===== src/rtl/load_store_unit.sv =====
// RV32I load/store unit: one outstanding data-memory access at a time, with alignment/funct3
// checking, byte-lane steering, load extension and an ack timeout.
module load_store_unit #(
   parameter int TIMEOUT = 16
) (
   input  logic        clk,
   input  logic        reset,
   input  logic        req_valid,
   input  logic        req_we,
   input  logic [2:0]  req_funct3,
   input  logic [31:0] req_addr,
   input  logic [31:0] req_wdata,
   output logic        req_ready,
   output logic        stall,
   output logic        rsp_valid,
   output logic [31:0] rsp_rdata,
   output logic        rsp_err,
   output logic        mem_req,
   output logic        mem_we,
   output logic [31:0] mem_addr,
   output logic [31:0] mem_wdata,
   output logic [3:0]  mem_be,
   input  logic [31:0] mem_rdata,
   input  logic        mem_ack
);

   localparam int CW = (TIMEOUT > 1) ? $clog2(TIMEOUT) : 1;

   typedef enum logic [1:0] {IDLE, BUSY, RESP} state_t;

   state_t          r_state;
   logic [CW-1:0]   r_count;
   logic [2:0]      r_funct3;
   logic [1:0]      r_addrLo;
   logic            r_we;

   logic            w_illegal;
   logic            w_misaligned;
   logic [3:0]      w_be;
   logic [31:0]     w_wdata;
   logic [7:0]      w_byte;
   logic [15:0]     w_half;
   logic [31:0]     w_loadData;

   assign req_ready = (r_state == IDLE);
   assign stall     = req_valid & ~rsp_valid;

   // Request decode; funct3[1:0] gives the access size (byte/half/word) for all legal encodings.
   always_comb begin
      w_illegal    = req_we ? (req_funct3 > 3'b010)
                            : (req_funct3 == 3'b011 || req_funct3 == 3'b110 || req_funct3 == 3'b111);
      w_misaligned = (req_funct3[1:0] == 2'b01 && req_addr[0]) ||
                     (req_funct3[1:0] == 2'b10 && req_addr[1:0] != 2'b00);
      unique case (req_funct3[1:0])
         2'b00: begin
            w_be    = 4'b0001 << req_addr[1:0];
            w_wdata = {4{req_wdata[7:0]}};
         end
         2'b01: begin
            w_be    = req_addr[1] ? 4'b1100 : 4'b0011;
            w_wdata = {2{req_wdata[15:0]}};
         end
         default: begin
            w_be    = 4'b1111;
            w_wdata = req_wdata;
         end
      endcase
   end

   // Lane extraction and extension of the returned word for the latched load type.
   always_comb begin
      unique case (r_addrLo)
         2'd0:    w_byte = mem_rdata[7:0];
         2'd1:    w_byte = mem_rdata[15:8];
         2'd2:    w_byte = mem_rdata[23:16];
         default: w_byte = mem_rdata[31:24];
      endcase
      w_half = r_addrLo[1] ? mem_rdata[31:16] : mem_rdata[15:0];
      unique case (r_funct3)
         3'b000:  w_loadData = {{24{w_byte[7]}}, w_byte};
         3'b001:  w_loadData = {{16{w_half[15]}}, w_half};
         3'b100:  w_loadData = {24'd0, w_byte};
         3'b101:  w_loadData = {16'd0, w_half};
         default: w_loadData = mem_rdata;
      endcase
   end

   always_ff @(posedge clk) begin
      if (reset) begin
         r_state   <= IDLE;
         r_count   <= '0;
         r_funct3  <= '0;
         r_addrLo  <= '0;
         r_we      <= 1'b0;
         mem_req   <= 1'b0;
         mem_we    <= 1'b0;
         mem_addr  <= '0;
         mem_wdata <= '0;
         mem_be    <= '0;
         rsp_valid <= 1'b0;
         rsp_err   <= 1'b0;
         rsp_rdata <= '0;
      end else begin
         unique case (r_state)
            IDLE: begin
               if (req_valid) begin
                  r_funct3 <= req_funct3;
                  r_addrLo <= req_addr[1:0];
                  r_we     <= req_we;
                  r_count  <= '0;
                  // Rejected requests never touch memory and respond on the next cycle.
                  if (w_illegal || w_misaligned) begin
                     r_state   <= RESP;
                     rsp_valid <= 1'b1;
                     rsp_err   <= 1'b1;
                     rsp_rdata <= '0;
                  end else begin
                     r_state   <= BUSY;
                     mem_req   <= 1'b1;
                     mem_we    <= req_we;
                     mem_addr  <= {req_addr[31:2], 2'b00};
                     mem_wdata <= w_wdata;
                     mem_be    <= w_be;
                  end
               end
            end
            BUSY: begin
               if (mem_ack) begin
                  r_state   <= RESP;
                  mem_req   <= 1'b0;
                  rsp_valid <= 1'b1;
                  rsp_err   <= 1'b0;
                  rsp_rdata <= r_we ? 32'd0 : w_loadData;
               end else if (r_count == CW'(TIMEOUT - 1)) begin
                  r_state   <= RESP;
                  mem_req   <= 1'b0;
                  rsp_valid <= 1'b1;
                  rsp_err   <= 1'b1;
                  rsp_rdata <= '0;
               end else begin
                  r_count <= r_count + CW'(1);
               end
            end
            RESP: begin
               r_state   <= IDLE;
               r_count   <= '0;
               rsp_valid <= 1'b0;
               rsp_err   <= 1'b0;
            end
            default: r_state <= IDLE;
         endcase
      end
   end

endmodule


===== config.mk =====
export PLATFORM = asap7
export DESIGN_NAME = load_store_unit
export DESIGN_NICKNAME = d
export VERILOG_FILES = /design/src/rtl/load_store_unit.sv
export SDC_FILE = /design/constraint.sdc
export NUM_CORES = 1
export LEC_CHECK = 0
export ABC_AREA = 1
export BUFFER_PORTS_ARGS = -buffer_cell BUFx2_ASAP7_75t_R
export CORE_ASPECT_RATIO = 0.6
export CORE_UTILIZATION = 49
export CORNER = BC
export CTS_CLUSTER_SIZE = 24
export DETAILED_ROUTE_END_ITERATION = 8
export MAX_ROUTING_LAYER = M5
export PLACE_DENSITY = 0.79
export SYNTH_ARGS = -nofsm -noshare
export SYNTH_HDL_FRONTEND = slang
export SYNTH_SLANG_ARGS = --single-unit

===== constraint.sdc =====
# times in ps, capacitances in fF
create_clock -name clk -period 190 [get_ports clk]
set_input_delay 19 -clock clk [delete_from_list [all_inputs] [get_ports clk]]
set_output_delay 19 -clock clk [all_outputs]
set_load 1 [all_outputs]

; ---- Word-level counts from Yosys, hierarchy flattened
; Index checks and enable logic that the tools add are counted.
[word_totals]
ff_bits = 114
inputBits = 104
wordCells = 92
[op_classes]
add_sub_neg = 1
magnitude_cmp = 1
n_eq_ne = 19
n_shift = 1
mux = 34
n_bitwise = 3
n_reduce_logical = 20
[ops]
columns = cell, count
row1 = $mux 32, 5
row2 = $pmux 32 s2, 2
row3 = $pmux 32 s4, 1
row4 = $pmux 8 s3, 1
row5 = $mux 16, 1
row6 = $mux 4, 4
row7 = $reduce_and 4->1, 4
row8 = $eq 3x3->1 const B, 4
row9 = $pmux 4 s3, 1
row10 = $mux 1, 10
row11 = $mux 2, 4
row12 = $ne 2x2->1 const B, 4
row13 = $pmux 4 s2, 1
row14 = $eq 2x1->1 const B, 3
row15 = $eq 2x2->1 const B, 3
row16 = $logic_not 2->1, 3
row17 = $pmux 1 s3, 2
row18 = $add 4x1->4 const B, 1
row19 = $eq 4x4->1 const B, 1
row20 = $logic_or 1x1->1, 4
row21 = $pmux 2 s2, 1
row22 = $reduce_and 2->1, 2
row23 = $reduce_bool 2->1, 2
row24 = $shl 1x2->4 const A, 1
row25 = 12 further kinds, 14

; ---- Depth between registers and ports, before layout
; Gate-level depths: netlist of run 1.
[depth]
word_depth = 8
mapped_depth = 10

; ---- Worst setup path after synthesis of run 1
; OpenSTA, ideal clock, no wires.
[synth_path]
path_kind = flip-flop to flip-flop
from = register r_state[1]
to = register rsp_rdata[14]
setup_time_ps = 13.9
arrival_time_ps = 180.6
path_slack_ps = -4.5
stages_incl_launch_ff = 9
path_buffers = 2
synth_period_minus_slack_ps = 194.5
path_cell_list = DFFHQNx1 > INVx1 > NOR2x1 > AND3x1 > BUFx2 > BUFx3 > OA21x2 > OAI21x1 > AOI21x1
[synth_via]
elab_chain_cells = 3
elab_cells_between_ends = 8
classes_between = 4 x eq/ne / 1 x mux / 3 x reduce/logical
[synth_lines]
columns = element, line
row1 = start: declaration, 31  ; state_t r_state;
row2 = start signal: assignment, 90  ; r_state <= IDLE;
row3 = start signal: assignment, 113  ; r_state <= RESP;
row4 = start signal: assignment, 118  ; r_state <= BUSY;
row5 = $eq 2x1->1 or $logic_not 2->1 (tied branches), 104  ; unique case (r_state)
row6 = "$ne 3x3->1 (no line), or another cell as far along", -
row7 = $reduce_and 4->1 (no line), -
row8 = end signal: assignment, 133  ; rsp_rdata <= r_we ? 32'd0 : w_loadData;
row9 = end: declaration, 16  ; output logic [31:0] rsp_rdata,
; Parallel ways exist; a longest one is shown, timed or not.
; A chain may end at the register's enable or synchronous reset.

; ---- Worst setup path after layout of run 1
[layout_path]
from = register r_addrLo[1]
to = register rsp_rdata[31]
[layout_via]
elab_chain_cells = 6
elab_cells_between_ends = 9
classes_between = 2 x eq/ne / 6 x mux / 1 x reduce/logical
[layout_lines]
columns = element, line
row1 = start: declaration, 34  ; logic [1:0] r_addrLo;
row2 = start signal: assignment, 108  ; r_addrLo <= req_addr[1:0];
row3 = "$eq 2x2->1, or another cell as far along", 72  ; unique case (r_addrLo)
row4 = $pmux 8 s3, 72
row5 = $pmux 32 s4 (*), 79  ; unique case (r_funct3)
row6 = $mux 32 (*), 133
row7 = $mux 32 (*), 128  ; if (mem_ack) begin
row8 = $pmux 32 s2 (*), 104
; Every way passes the cells marked *; elsewhere a longest branch is shown, timed or not.

==> flow_metrics.tcl, run 1 <==
set metrics [dict create \
    syn2layout_area_growth_pct 39.1 \
    async_flop_share_pct 0 \
    worstPathBufferInverterCount 2 \
    critPathLaunchType "flip-flop" \
    die_x_um 20.3 \
    drcViolationCount 0 \
    hold_viol_final 0 \
    rows 40 \
    wl_m4_um 378 \
    finalWirelength_mm 2.67 \
    finalCritPeriodShare_pct 100 \
    yosys_warnings 1 \
    gp_congestion 0.667 \
    ys_seq_area_share_pct 33.8 \
    clock_sinks 114 \
    synthCells 848 \
    grt_pass1_vias 8478 \
    place_hpwl_mm 1.77 \
    diodes 0 \
    first_iter_violations 183 \
    setup_tns_ps -0.00569 \
    m2Wirelength_mm 1.00 \
    violations "negative setup slack" \
    utilization_pct 69.3 \
    cts.path.max_buffers 2 \
    path_cells "XOR2x2, INVx4, NOR2x2, OAI21x1, NAND2x2, BUFx6f, OAI21x1, AOI21x1" \
    rsz0062_at_grt "true" \
    setup_ws_ps -0.00569 \
    crit_required_ps 235 \
    drt_pass1_iterations 4 \
    cts-buffers-inserted 17 \
    maxCapViolCount 0 \
    p_leak_uw 0.0888 \
    holdCritPathClass "in -> reg" \
    reg2reg_depth 8 \
    avgSynthCellArea_um2 0.116 \
    ys_ff_latch 114 \
    whs_ps 1.46 \
    drive_gt1_share_pct 45.3 \
    cpLargestDelayFamily "flip-flops" \
    peakVddDrop_mv 8.23 \
    h-tree-depth 4 \
    num-nets-final 1362 \
    syn-cell-area_um2 98.3 \
    die-area_um2 263 \
    cp.depth 8 \
    endpoint_kind "flip-flop" \
    viasPerCell 6.66 \
    worstMarginPinSlew_ps 165 \
    critPathMaxFanout 8 \
    finalMaxSlewViolations 0 \
    cp.arrival_ps 235 \
    wl_m3_mm 1.15 \
    pwr_density_cell_mw_per_mm2 22700 \
    ios 210 \
    setup_viol 1 \
    wl_per_cell_um 1.98 \
    grt.total_usage_pct 16.2 \
    synth_cell_types 32 \
    cts_tree "built" \
    overflow 0 \
    die_y_um 13.0 \
    root_buffer "BUFx4" \
    fin_crit_ps 190 \
    drtAntennaViolNets 0 \
    nFillCells 931 \
    crit_type "reg -> reg" \
    core_um2 197 \
    worst_path_max_delay_cell "DFFHQNx2" \
    initial_core_util_pct 49.9 \
    clk_latency_ps 61 \
    status "finished, violations left" \
    io_buffer_count 207 \
    cpPeakStageDelay_ps 53 \
    cpMostUsedCell "OAI21x1" \
    clock_skew_ps 4.14 \
    ys.flop_type "DFFHQNx1" \
    dpl_worst_slack_ps -1.95 \
    clkTransAtPathRegs_ps 11 \
    grt_pass1_wl_mm 4.14 \
    grt_max_degree 60 \
    slew_headroom_pct 48.4 \
    dr_total_vias 8979 \
    timing.fmax_mhz 5260 \
    min_path_cells 6 \
]
logic make-up after synthesis:
group / share of synthesized area, %
flops: 33.8
compound gates: 35.2
xor+xnor: 0.163
other cells: 0.0445
simple gates: 18.3
buf+inv: 12.4
cell usage in the layout (no fill, tap or decap), types with 4 or more instances in the layout:
cell type / n
AND3x1: 13
BUFx24: 4
OA211x2: 9
NAND2x1: 86
BUFx10: 17
DFFHQNx1: 111
BUFx2: 400
INVx1: 149
AND2x2: 37
BUFx12: 4
NOR2x1: 54
OA21x2: 36
BUFx6f: 15
OAI21x1: 96
BUFx3: 32
AO21x1: 81
AOI21x1: 90
cell usage after synthesis, types with 2 or more instances:
cell / n / area share, %
BUFx6f: 9 / 1.3
AO21x1: 81 / 7.2
INVx1: 149 / 6.6
BUFx2: 43 / 3.2
AOI211x1: 3 / 0.53
AND3x1: 14 / 1.2
AOI22x1: 3 / 0.45
AND2x2: 37 / 3.3
AOI21x1: 90 / 11
BUFx8: 2 / 0.36
OA211x2: 9 / 1.1
NAND2x1: 86 / 7.7
BUFx3: 4 / 0.36
DFFHQNx1: 114 / 34
OAI21x1: 96 / 11
AND4x1: 2 / 0.21
NOR2x1: 55 / 4.9
NAND2x2: 2 / 0.30
OA21x2: 36 / 3.7
area by class of cell:
| type | instances | area, um2 | share of cell area [%] |
|---|---|---|---|
| repair buffers | 450 | 34.9 | 25.5 |
| clock inverters | 2 | 0.146 | 0.107 |
| inverters | 151 | 6.68 | 4.89 |
| multi-input cells | 522 | 52.9 | 38.7 |
| tie cells | 2 | 0.0875 | 0.0640 |
| clock buffers | 28 | 6.40 | 4.68 |
| well taps | 80 | 2.33 | 1.71 |
| flip-flops and latches | 114 | 33.3 | 24.4 |
stage by stage:
step	cells	power (uW)	instance area, um2
after CTS	1344	3070	136
after floorplan	849	1490	98.4
after detailed placement	1121	1640	115
after global routing	1349	3170	137
after global placement	1121	1640	115
final	1349	3100	137
state kept, by name, summed over array words and instances (netlist names):
register and cells:
rsp_rdata 32, rsp_valid 1, mem_addr 30, r_funct3 3, mem_we 1, mem_be 4, r_we 1, r_addrLo 2
mem_req 1, mem_wdata 32, rsp_err 1, r_count 4, r_state 2
path summary, 6_finish.rpt:
kind | from | end | slack [ps]
worst max-delay path | r_addrLo[1] | rsp_rdata[31] | -0.006
worst min-delay path | req_wdata[12] | mem_wdata[28] | 1
worst max register to register | r_addrLo[1] | rsp_rdata[31] | -0.006
worst min register to register | rsp_rdata[6] | rsp_rdata[6] | 44
worst reg2reg max path, stage delays in order (launching register included):
cell and delay, ps:
DFFHQNx2 53, XOR2x2 35, INVx4 7, NOR2x2 8, OAI21x1 16, NAND2x2 18, BUFx6f 20, OAI21x1 9
AOI21x1 9
power breakdown:
group | internal (uW) | leakage (uW) | total, uW | switching, uW
clock | 959 | 0.00631 | 1370 | 409
sequential | 971 | 0.0188 | 994 | 23.4
combinational | 340 | 0.0637 | 737 | 396
per-layer routing:
layer  share of wire, %  global-route usage (%)
M3                   43                    22.3
M7                    0                       -
M5                  5.1                    4.31
M6                    0                       -
M4                   14                    5.18
M2                   38                    29.5
what timing repair did:
item,CTS,global route
setup buffers,1,2
gates cloned,0,1
resized for setup,1,13
pin swaps,0,5
hold buffers,192,2
endpoints found under the hold margin,97,2
endpoints found under the setup margin,16,24
Power figures use the tool's default switching activity.
==> run 2, diff against run 1 <==
--- a/config.mk
+++ b/config.mk
@@ -14,6 +14,7 @@
 export DETAILED_ROUTE_END_ITERATION = 8
 export MAX_ROUTING_LAYER = M5
 export PLACE_DENSITY = 0.79
+export SKIP_CTS_REPAIR_TIMING = 1
 export SYNTH_ARGS = -nofsm -noshare
 export SYNTH_HDL_FRONTEND = slang
 export SYNTH_SLANG_ARGS = --single-unit
==> flow_metrics.tcl, run 2 (synthesis gave the netlist of run 1 again) <==
set metrics [dict create \
    status "finished, violations left" \
    violations "negative setup slack" \
    cpPeakStageDelay_ps 41 \
    finalMaxSlewViolations 0 \
    rsz0062_at_grt "true" \
    clkTransAtPathRegs_ps 11 \
    nFillCells 946 \
    critPathLaunchType "flip-flop" \
    gp_congestion 0.667 \
    wl_per_cell_um 1.99 \
    final_common_cell "BUFx2" \
    crit_type "reg -> reg" \
    root_buffer "BUFx4" \
    cts.path.max_buffers 2 \
    path_cells "INVx1, NOR2x2, AND3x1, BUFx6f, BUFx6f, OAI21x1, AOI21x1" \
    clock_sinks 114 \
    hold_viol_final 0 \
    clock_skew_ps 4.14 \
    overflow 0 \
    worst_path_max_delay_cell "DFFHQNx1" \
    maxCapViolCount 0 \
    grt_pass1_wl_mm 3.59 \
    holdCritPathClass "in -> reg" \
    post-place-cells 1121 \
    viasPerCell 6.64 \
    reg.largest.list "mem_wdata x32, rsp_rdata x32, mem_addr x30" \
    num-nets-final 1359 \
    whs_ps 1.70 \
    slew_headroom_pct 58.7 \
    ios 210 \
    initial_core_util_pct 49.9 \
    final_cell_mix "BUFx2, INVx1, DFFHQNx1" \
    critPathMaxFanout 18 \
    drive_gt1_share_pct 45.0 \
    fin_crit_ps 194 \
    utilization_pct 69.1 \
    layoutNonFillerInstCount 1346 \
    crit_required_ps 237 \
    clk_latency_ps 61 \
    drt_pass1_iterations 4 \
    drcViolationCount 0 \
    syn2layout_area_growth_pct 38.5 \
    finalCritPeriodShare_pct 102 \
    cp.arrival_ps 241 \
    diodes 0 \
    io_buffer_count 207 \
    setup_ws_ps -4.06 \
    cpMostUsedCell "BUFx6f" \
    peakVddDrop_mv 7.94 \
    drtAntennaViolNets 0 \
    p_leak_uw 0.0877 \
    finalWirelength_mm 2.68 \
    die-area_um2 263 \
    cts_tree "built" \
    first_iter_violations 141 \
    rows 40 \
    setup_viol 15 \
    die_y_um 13.0 \
    place_hpwl_mm 1.77 \
    setup_tns_ps -37.7 \
    dr_total_vias 8932 \
    pwr_density_cell_mw_per_mm2 22700 \
    die_x_um 20.3 \
    grt.total_usage_pct 14.0 \
    worstMarginPinSlew_ps 132 \
    endpoint_kind "flip-flop" \
    timing.fmax_mhz 5150 \
    grt_max_degree 60 \
    core_um2 197 \
    grt_pass1_vias 7223 \
    cts-buffers-inserted 17 \
    h-tree-depth 4 \
]
[run 2: cell count changes in the layout (fill, tap and decap cells not counted), sizes merged]
| cell | delta |
|---|---|
| BUF | -3 |
[run 2: metrics by stage]
stage,cell area (um2),setup WS (ps),power (uW)
2_1_floorplan,98.4,-3.89,1490
3_3_place_gp,115,-0.278,1640
3_5_place_dp,115,-1.95,1640
4_1_cts,122,-6.47,2990
5_1_grt,136,-4.80,3170
6_report,136,-4.06,3090
[run 2: per-layer routing]
metal | GRT usage (%) | vias up | wire length, um
M2 | 28.1 | 4557 | 1000
M3 | 16.5 | 706 | 1160
M6 | - | 0 | 0
M4 | 5.00 | 159 | 390
M7 | - | - | 0
M5 | 3.96 | 0 | 133
M1 | - | 3510 | -
[run 2: cell type report]
class / instances / area [um2] / share of cell area [%]
tap: 80 / 2.33 / 1.71
clock inverter: 2 / 0.146 / 0.107
multi-input combinational: 522 / 52.8 / 38.8
sequential: 114 / 33.3 / 24.4
tie: 2 / 0.0875 / 0.0643
clock buffer: 28 / 6.40 / 4.70
inverter: 151 / 6.68 / 4.90
timing repair buffer: 447 / 34.4 / 25.3
[run 2: path summary, 6_finish.rpt]
kind	slack (ps)	cells after the start	from	to
max	-4	7	r_state[1]	rsp_rdata[30]
min	2	6	req_wdata[13]	mem_wdata[29]
max reg2reg	-4	7	r_state[1]	rsp_rdata[30]
min reg2reg	44	3	rsp_rdata[6]	rsp_rdata[6]
[run 2: critical path, delay by kind of cell (launching register included)]
kind	cells	cell delay (ps)
buffers and inverters	3	62
AND/OR/NAND/NOR	2	40
AO/OA/AOI/OAI	2	21
flip-flops	1	41
[run 2: where the power goes]
group          switching (uW)  internal, uW
Sequential               23.6           971
Clock                     409           959
Combinational             396           336
Total                     829          2270
